[src/rtl/mixer_pkg.sv]
`default_nettype none
// ============================================================================
//  Module      : mixer_pkg
//  Description : Shared widths, pipeline latency and round/saturate helpers
//                for the multi-lane DDC I/Q mixer.
//  Revision    : 1.0 - initial release
// ============================================================================
package mixer_pkg;

    localparam int DEF_LANES    = 4;
    localparam int DEF_SAMPLE_W = 12;
    localparam int DEF_LO_W     = 16;
    localparam int DEF_SHIFT    = 11;
    localparam int DEF_OUT_W    = 16;
    localparam int MIX_LATENCY  = 3;

    // Working width for rounding; wide enough for any legal product width.
    localparam int ACC_W = 64;

    // Add half an output LSB, then arithmetic shift (round half toward +inf).
    function automatic logic signed [ACC_W-1:0] round_shift(
        input logic signed [ACC_W-1:0] value,
        input int                      shift
    );
        logic signed [ACC_W-1:0] w_half;
        w_half = 64'sd1 <<< (shift - 1);
        return (value + w_half) >>> shift;
    endfunction

    // True when value lies outside the signed out_w-bit range.
    function automatic logic sat_hit(
        input logic signed [ACC_W-1:0] value,
        input int                      out_w
    );
        logic signed [ACC_W-1:0] w_max;
        logic signed [ACC_W-1:0] w_min;
        w_max = (64'sd1 <<< (out_w - 1)) - 64'sd1;
        w_min = -(64'sd1 <<< (out_w - 1));
        return (value > w_max) || (value < w_min);
    endfunction

    // Clamp value into the signed out_w-bit range.
    function automatic logic signed [ACC_W-1:0] sat_clamp(
        input logic signed [ACC_W-1:0] value,
        input int                      out_w
    );
        logic signed [ACC_W-1:0] w_max;
        logic signed [ACC_W-1:0] w_min;
        w_max = (64'sd1 <<< (out_w - 1)) - 64'sd1;
        w_min = -(64'sd1 <<< (out_w - 1));
        if (value > w_max) begin
            return w_max;
        end else if (value < w_min) begin
            return w_min;
        end
        return value;
    endfunction

endpackage
`default_nettype wire

[src/rtl/mixer_lane.sv]
`default_nettype none
// ============================================================================
//  Module      : mixer_lane
//  Description : One lane of the DDC mixer: S1 input register, S2 registered
//                multiply (with optional Q negation), S3 round + saturate.
//                Saturation is compiled in when MIXER_SAT_EN is defined.
//  Revision    : 1.0 - initial release
// ============================================================================
module mixer_lane
    import mixer_pkg::*;
#(
    parameter int SAMPLE_W = DEF_SAMPLE_W,
    parameter int LO_W     = DEF_LO_W,
    parameter int SHIFT    = DEF_SHIFT,
    parameter int OUT_W    = DEF_OUT_W
) (
    input  logic                       clk_i,
    input  logic                       rst_i,
    input  logic                       valid_i,
    input  logic signed [SAMPLE_W-1:0] sample_i,
    input  logic signed [LO_W-1:0]     cos_i,
    input  logic signed [LO_W-1:0]     sin_i,
    input  logic                       invert_q_i,
    output logic signed [OUT_W-1:0]    inphase_o,
    output logic signed [OUT_W-1:0]    quadrature_o,
    output logic                       valid_o,
    output logic                       ovf_stb_o
);

    // One extra bit so that negating the most negative product cannot wrap.
    localparam int c_prod_w = SAMPLE_W + LO_W + 1;

    logic                       r_s1_valid;
    logic signed [SAMPLE_W-1:0] r_s1_sample;
    logic signed [LO_W-1:0]     r_s1_cos;
    logic signed [LO_W-1:0]     r_s1_sin;
    logic                       r_s1_inv;

    logic                       r_s2_valid;
    logic signed [c_prod_w-1:0] r_s2_prod_i;
    logic signed [c_prod_w-1:0] r_s2_prod_q;

    logic                       r_s3_valid;
    logic signed [OUT_W-1:0]    r_out_i;
    logic signed [OUT_W-1:0]    r_out_q;
    logic                       r_ovf_stb;

    logic signed [c_prod_w-1:0] w_sample_ext;
    logic signed [c_prod_w-1:0] w_cos_ext;
    logic signed [c_prod_w-1:0] w_sin_ext;
    logic signed [c_prod_w-1:0] w_mul_i;
    logic signed [c_prod_w-1:0] w_mul_q;
    logic signed [ACC_W-1:0]    w_round_i;
    logic signed [ACC_W-1:0]    w_round_q;
    logic signed [ACC_W-1:0]    w_res_i;
    logic signed [ACC_W-1:0]    w_res_q;
    logic                       w_hit;
    logic                       w_unused_hi;

    // S1: capture the sample, LO pair and inversion request together.
    always_ff @(posedge clk_i) begin
        if (rst_i) begin
            r_s1_valid <= 1'b0;
        end else begin
            r_s1_valid <= valid_i;
        end
        if (valid_i) begin
            r_s1_sample <= sample_i;
            r_s1_cos    <= cos_i;
            r_s1_sin    <= sin_i;
            r_s1_inv    <= invert_q_i;
        end
    end

    assign w_sample_ext = c_prod_w'(r_s1_sample);
    assign w_cos_ext    = c_prod_w'(r_s1_cos);
    assign w_sin_ext    = c_prod_w'(r_s1_sin);
    assign w_mul_i      = w_sample_ext * w_cos_ext;
    assign w_mul_q      = w_sample_ext * w_sin_ext;

    // S2: registered products, Q optionally negated for spectral inversion.
    always_ff @(posedge clk_i) begin
        if (rst_i) begin
            r_s2_valid <= 1'b0;
        end else begin
            r_s2_valid <= r_s1_valid;
        end
        if (r_s1_valid) begin
            r_s2_prod_i <= w_mul_i;
            r_s2_prod_q <= r_s1_inv ? -w_mul_q : w_mul_q;
        end
    end

    assign w_round_i = round_shift(ACC_W'(r_s2_prod_i), SHIFT);
    assign w_round_q = round_shift(ACC_W'(r_s2_prod_q), SHIFT);

`ifdef MIXER_SAT_EN
    assign w_res_i = sat_clamp(w_round_i, OUT_W);
    assign w_res_q = sat_clamp(w_round_q, OUT_W);
    assign w_hit   = sat_hit(w_round_i, OUT_W) || sat_hit(w_round_q, OUT_W);
`else
    // Without saturation the output simply keeps the low bits (wraps).
    assign w_res_i = w_round_i;
    assign w_res_q = w_round_q;
    assign w_hit   = 1'b0;
`endif

    assign w_unused_hi = ^{w_res_i[ACC_W-1:OUT_W], w_res_q[ACC_W-1:OUT_W]};

    // S3: rounded/limited results plus a one-cycle clamp strobe.
    always_ff @(posedge clk_i) begin
        if (rst_i) begin
            r_s3_valid <= 1'b0;
            r_ovf_stb  <= 1'b0;
            r_out_i    <= '0;
            r_out_q    <= '0;
        end else begin
            r_s3_valid <= r_s2_valid;
            r_ovf_stb  <= r_s2_valid & w_hit;
            if (r_s2_valid) begin
                r_out_i <= w_res_i[OUT_W-1:0];
                r_out_q <= w_res_q[OUT_W-1:0];
            end
        end
    end

    assign inphase_o    = r_out_i;
    assign quadrature_o = r_out_q;
    assign valid_o      = r_s3_valid;
    assign ovf_stb_o    = r_ovf_stb;

endmodule
`default_nettype wire

[src/rtl/ddc_mixer_nch.sv]
`default_nettype none
// ============================================================================
//  Module      : ddc_mixer_nch
//  Description : N-lane parallel DDC complex mixer, fixed 3-cycle latency,
//                full throughput. Define MIXER_SAT_EN to enable output
//                saturation and the sticky overflow flag.
//  Revision    : 1.0 - initial release
// ============================================================================
module ddc_mixer_nch
    import mixer_pkg::*;
#(
    parameter int LANES    = DEF_LANES,
    parameter int SAMPLE_W = DEF_SAMPLE_W,
    parameter int LO_W     = DEF_LO_W,
    parameter int SHIFT    = DEF_SHIFT,
    parameter int OUT_W    = DEF_OUT_W
) (
    input  logic                      clk_i,
    input  logic                      rst_i,
    input  logic [LANES-1:0]          valid_i,
    input  logic [LANES*SAMPLE_W-1:0] sample_i,
    input  logic [LANES*LO_W-1:0]     cos_i,
    input  logic [LANES*LO_W-1:0]     sin_i,
    input  logic                      invert_q_i,
    input  logic                      ovf_clr_i,
    output logic [LANES*OUT_W-1:0]    inphase_o,
    output logic [LANES*OUT_W-1:0]    quadrature_o,
    output logic [LANES-1:0]          valid_o,
    output logic                      ovf_o
);

    logic [LANES-1:0] w_ovf_stb;

    for (genvar k = 0; k < LANES; k++) begin : g_lane
        mixer_lane #(
            .SAMPLE_W (SAMPLE_W),
            .LO_W     (LO_W),
            .SHIFT    (SHIFT),
            .OUT_W    (OUT_W)
        ) u_lane (
            .clk_i        (clk_i),
            .rst_i        (rst_i),
            .valid_i      (valid_i[k]),
            .sample_i     (sample_i[k*SAMPLE_W +: SAMPLE_W]),
            .cos_i        (cos_i[k*LO_W +: LO_W]),
            .sin_i        (sin_i[k*LO_W +: LO_W]),
            .invert_q_i   (invert_q_i),
            .inphase_o    (inphase_o[k*OUT_W +: OUT_W]),
            .quadrature_o (quadrature_o[k*OUT_W +: OUT_W]),
            .valid_o      (valid_o[k]),
            .ovf_stb_o    (w_ovf_stb[k])
        );
    end

`ifdef MIXER_SAT_EN
    logic r_ovf;

    // Sticky overflow: any lane strobe sets it, and a set beats a clear.
    always_ff @(posedge clk_i) begin
        if (rst_i) begin
            r_ovf <= 1'b0;
        end else if (|w_ovf_stb) begin
            r_ovf <= 1'b1;
        end else if (ovf_clr_i) begin
            r_ovf <= 1'b0;
        end
    end

    assign ovf_o = r_ovf;
`else
    logic w_unused_ovf;

    assign w_unused_ovf = ovf_clr_i ^ (|w_ovf_stb);
    assign ovf_o        = 1'b0;
`endif

endmodule
`default_nettype wire

[config.mk]
export PLATFORM = asap7
export DESIGN_NAME = ddc_mixer_nch
export DESIGN_NICKNAME = d
export VERILOG_FILES = /design/src/rtl/mixer_pkg.sv /design/src/rtl/mixer_lane.sv /design/src/rtl/ddc_mixer_nch.sv
export SDC_FILE = /design/constraint.sdc
export NUM_CORES = 2
export LEC_CHECK = 0
export ABC_AREA = 1
export BUFFER_PORTS_ARGS = -buffer_cell BUFx2_ASAP7_75t_R
export CAP_MARGIN = 5
export CORE_MARGIN = 1
export CORE_UTILIZATION = 40
export CORNER = BC
export DETAILED_ROUTE_END_ITERATION = 7
export HOLD_SLACK_MARGIN = 15.0
export PLACE_DENSITY_LB_ADDON = 0.25
export SYNTH_ARGS = -nofsm -noshare
export SYNTH_HDL_FRONTEND = slang
export SYNTH_SLANG_ARGS = --single-unit
[constraint.sdc]
# times in ps, capacitances in fF
create_clock -name clk_i -period 1020 [get_ports clk_i]
set_input_delay 51 -clock clk_i [delete_from_list [all_inputs] [get_ports clk_i]]
set_output_delay 51 -clock clk_i [all_outputs]
set_load 0.5 [all_outputs]
### Yosys cells after proc, flatten, opt, wreduce, memory -nomap -nowiden

Index checks and enable logic that the tools add are counted.

| word-level totals | value |
|---|---|
| register bits after elaboration | 536 |
| bits of input ports | 184 |
| output and inout bits | 133 |
| word-level logic and storage cells | 68 |

| cells by class | value |
|---|---|
| add/subtract/negate cells | 12 |
| multiply operators | 8 |
| mux-type cells | 4 |

Operators with widths:

| kind | count |
|---|---|
| 27-bit by 12-bit adder with 27-bit output (second input constant) | 8 |
| 12-bit by 16-bit multiplier with 27-bit output | 8 |
| 27-bit two-way mux | 4 |
| 27-bit negator | 4 |

### Logic depth before layout (Yosys ltp)

| depth | value |
|---|---|
| depth after elaboration | 3 |
| gate-level depth with buffers | 33 |
| depth with buffers taken out | 30 |

### Cells and area by module

From an unflattened synthesis, not the netlist that was laid out.

| unflattened totals | value |
|---|---|
| cells, all modules | 9,452 |
| area, all modules | 1,043.228 µm² |

By module, submodules not included:

| module | instances | cells each | area each (µm²) | sequential area each (µm²) |
|---|---|---|---|---|
| mixer_lane (g_lane[2].u_lane) | 1 | 2,367 | 261.521 | 33.242 |
| mixer_lane (g_lane[0].u_lane) | 1 | 2,362 | 260.836 | 33.242 |
| mixer_lane (g_lane[1].u_lane) | 1 | 2,364 | 260.690 | 33.242 |
| mixer_lane (g_lane[3].u_lane) | 1 | 2,357 | 260.063 | 33.242 |
| ddc_mixer_nch | 1 | 2 | 0.117 | 0.000 |

### Worst setup path after synthesis

No wires, ideal clock.

| timing | value |
|---|---|
| kind | reg2reg |
| start point | register g_lane[3].u_lane.r_s1_sample[2] |
| end point | register g_lane[3].u_lane.r_s2_prod_q[20] |
| library setup time | 15.1 ps |
| arrival | 663.5 ps |
| data required time | 1,004.9 ps |
| path slack | 341.4 ps |
| stages on the path, launching flop included | 27 |
| path buffers | 2 |
| clock period less this slack | 678.6 ps |
| path through | DFFHQNx1 -> BUFx2 -> BUFx2 -> NOR2x1 -> FAx1 -> XOR2x2 -> FAx1 -> INVx1 -> FAx1 -> INVx1 -> FAx1 -> INVx1 -> FAx1 -> FAx1 -> OR4x1 -> OR5x1 -> NOR2x1 -> NAND2x1 -> OR4x1 -> NOR2x2 -> NAND2x2 -> NOR2x1 -> NAND3x1 -> NAND2x1 -> OA21x2 -> XOR2x2 -> AO21x2 |

| between the ends | value |
|---|---|
| longest elaborated chain between the ends | 3 |

RTL lines:

| what | RTL line | text |
|---|---|---|
| start: declaration | mixer_lane.sv:34 | `logic signed [SAMPLE_W-1:0] r_s1_sample;` |
| start signal: assignment | mixer_lane.sv:68 | `r_s1_sample <= sample_i;` |
| 12-bit by 16-bit multiplier with 27-bit output * | mixer_lane.sv:79 | `assign w_mul_q = w_sample_ext * w_sin_ext;` |
| 27-bit negator | mixer_lane.sv:90 | `r_s2_prod_q <= r_s1_inv ? -w_mul_q : w_mul_q;` |
| 27-bit two-way mux * | mixer_lane.sv:90 |  |
| end signal: assignment | mixer_lane.sv:90 |  |
| end: declaration | mixer_lane.sv:41 | `logic signed [c_prod_w-1:0] r_s2_prod_q;` |

Mark *: on every way between the ends. The rest lies on a longest branch, timed or not.
A chain may end at the register's enable or synchronous reset.

### Worst setup path after layout

| timing | value |
|---|---|
| start point | register g_lane[3].u_lane.r_s1_sample[11] |
| end point | register g_lane[3].u_lane.r_s2_prod_q[26] |

Same word-level chain as after synthesis.

==> impl_metrics.tcl <==
set metrics [dict create \
    relSlewSlack 0.2966 \
    async_reset_ff_frac 0 \
    grt_pass1_vias 71450 \
    initial_core_util 0.4028 \
    synth_top_area_cell "FAx1" \
    remaining_drc_errors 0 \
    path_buf_inv 7 \
    cts_tree "built" \
    synth_simple_gate_area_frac 0.2510 \
    synth_cells 9478 \
    first_pass_iters 4 \
    antenna_left 0 \
    fin_crit_sh 0.7335 \
    globalRouteOverflowTotal 0 \
    cts_max_level 1 \
    seq_area_frac_synth 0.1276 \
    yosys.area_share.xor_xnor 0.1381 \
    die_h_um 53.04 \
    netlist_top_cells_area "FAx1, NOR2x1, DFFHQNx1" \
    min_path_type "in -> reg" \
    synth_flop_cell "DFFHQNx1" \
    die_area_mm2 0.002814 \
    outcome "finished, final reports clean" \
    avgSynthCellArea_um2 0.1100 \
    tightest_slew_ps 225.1 \
    wl_mm 21.79 \
    dr_total_vias 70480 \
    vias_per_cell 6.484 \
    rows 188 \
    cp_slowest_cell "DFFHQNx1" \
    worstSetupPathType "reg -> reg" \
    crit_top_cell "INVx1" \
    hpwl_mm 16.84 \
    start_kind "register" \
    fin_crit_ps 748.2 \
    post_drt_wl_per_cell_um 2.005 \
    grt_max_degree 73 \
    cts_root_buf "BUFx16f" \
    grt_setup_unrepaired "no" \
    critical_path_required_ps 1080 \
    cts_sinks 456 \
    hold_viol_final 0 \
    clkTransAtPathRegs_ps 15 \
    numCtsBuffers 29 \
    drv_slew 0 \
    first_iter_violations 1503 \
    num_antenna_cells 0 \
    synth_cell_type_count 43 \
    yosys.area_share.adder 0.2427 \
    synth_nets 10880 \
    grt.total_usage 0.09488 \
    setup_violations 0 \
    syn_area_mm2 0.001042 \
    grt_pass1_wl_mm 35.64 \
    port_buffers 314 \
    finClkSkew_ps 13.43 \
    clk_path_buf_depth 3 \
    io_pins 317 \
    cts_setup_buffers 0 \
    fin_nets 11680 \
    syn_to_final_growth_pct 8.704 \
    cpPeakStageDelay_ps 94 \
    yosysWarnings 1 \
    worstPathArrival_ps 809 \
    crit_family "adder cells" \
    insertion_delay_ps 81 \
    die_x_um 53.04 \
    synth_compound_gate_area_share 0.1107 \
    synth_top_area_frac 0.2380 \
    drive_above_1_share 0.2872 \
    ys_ff_latch 456 \
    tns_ps 0 \
    timing.fmax_ghz 1.337 \
    placeableCoreArea_mm2 0.002588 \
    end_kind "register" \
    synth_comb_area_leader "simple AND/OR/NAND/NOR gates" \
    cap_violations 0 \
    place_congestion 0.5774 \
    cp_max_fo 23 \
]
## worst register-to-register path, stage by stage (launching register included)
cell and delay, ps:
DFFHQNx1 94, INVx1 94, AND2x2 41, FAx1 30
INVx1 15, FAx1 34, INVx1 15, FAx1 31
INVx1 15, FAx1 31, INVx1 15, FAx1 51
XOR2x2 31, AO21x1 19, AOI21x1 14, NOR2x1 9
OA21x2 20, AO21x1 25, XOR2x2 31, INVx1 13
NAND2x1 12, INVx1 11, NAND2x1 13, NOR2x1 13
AOI21x1 14, NOR2x1 12, XOR2x2 21, AOI21x1 8
## cells in the mapped netlist (25+ instances only)
master    count
NAND3x1      25
NOR2x1     2116
MAJx2        38
OA211x2      25
NAND2x1     251
INVx1      2339
BUFx2       430
XOR2x2      781
OA21x2      282
OR2x2        44
AOI21x1     118
DFFHQNx1    456
XNOR2x2     109
AO21x1      531
AND2x2      381
AND3x1       73
AO32x1       29
FAx1       1215
OAI21x1     105
## cell type report
class	instances	area, um^2
tap	566	16.50
clock inverter	12	2.610
tie	1	0.04374
multi-input combinational	6236	773.9
inverter	2344	102.6
fill	13230	1455
timing repair buffer	1213	89.30
sequential	456	133.0
clock buffer	41	14.96
## routing by layer
| metal | GRT usage | vias to the layer above | routed length (um) |
|---|---|---|---|
| M1 | - | 26340 | - |
| M2 | 0.2178 | 40870 | 8139 |
| M3 | 0.2145 | 2951 | 11790 |
| M4 | 0.01171 | 311 | 1401 |
| M5 | 0.01195 | 2 | 453 |
| M6 | 0 | 2 | 0 |
| M7 | 0.0001364 | - | 3 |
## state kept, by name, summed over array words and instances (netlist names), 48 cells and up
register	cells
g_lane.u_lane.inphase_o	64
g_lane.u_lane.quadrature_o	64
g_lane.u_lane.r_s1_cos	64
g_lane.u_lane.r_s1_sample	48
g_lane.u_lane.r_s1_sin	64
g_lane.u_lane.r_s2_prod_i	68
g_lane.u_lane.r_s2_prod_q	68
## worst paths after layout
check,from,end,slack (ps),cells after the start
min,rst_i,g_lane[0].u_lane.r_s2_valid,24,3
min reg2reg,g_lane[3].u_lane.r_s2_prod_i[19],g_lane[3].u_lane.r_s2_prod_i[19],41,1
max,g_lane[3].u_lane.r_s1_sample[11],g_lane[3].u_lane.r_s2_prod_q[26],272,27
max reg2reg,g_lane[3].u_lane.r_s1_sample[11],g_lane[3].u_lane.r_s2_prod_q[26],272,27
## repair_timing
| action | in CTS | in global routing |
|---|---|---|
| hold endpoints to repair | 188 | 0 |
| hold buffers | 843 | 0 |
| resized for setup | 0 | 0 |
## cells in the final DEF (no fill, tap or decap), types with 251 or more instances in the layout
cell type,synthesis,layout
NAND2x1,251,251
NOR2x1,2116,2116
AO21x1,531,531
INVx1,2339,2337
DFFHQNx1,456,456
OA21x2,282,282
XOR2x2,781,781
AND2x2,381,381
FAx1,1215,1215
BUFx2,430,1157
## cell families (layout without fill, tap and decap cells)
group	Yosys count	after routing
simple gates	2944	2944
flops	456	456
other cells	1	1
fa+ha+maj	1253	1253
xor+xnor	897	897
compound gates	1142	1142
buf+inv	2785	3610
## through the flow
step | cells | setup slack [ps] | hold slack [ps] | utilization | area (um^2)
after floorplan | 9478 | 341.4 | 34.58 | - | 1042
after global placement | 9973 | 273.6 | 40.61 | 0.4073 | 1054
after detailed placement | 9973 | 274.9 | 40.55 | 0.4073 | 1054
after CTS | 10870 | 265.4 | 15.02 | 0.4378 | 1133
after global routing | 10870 | 235.2 | 19.08 | 0.4378 | 1133
final | 10870 | 271.8 | 23.66 | 0.4378 | 1133
Power is left out: the tool's default activity adds up to more than one toggle a clock period on the data nets, which glitch-free logic cannot reach.
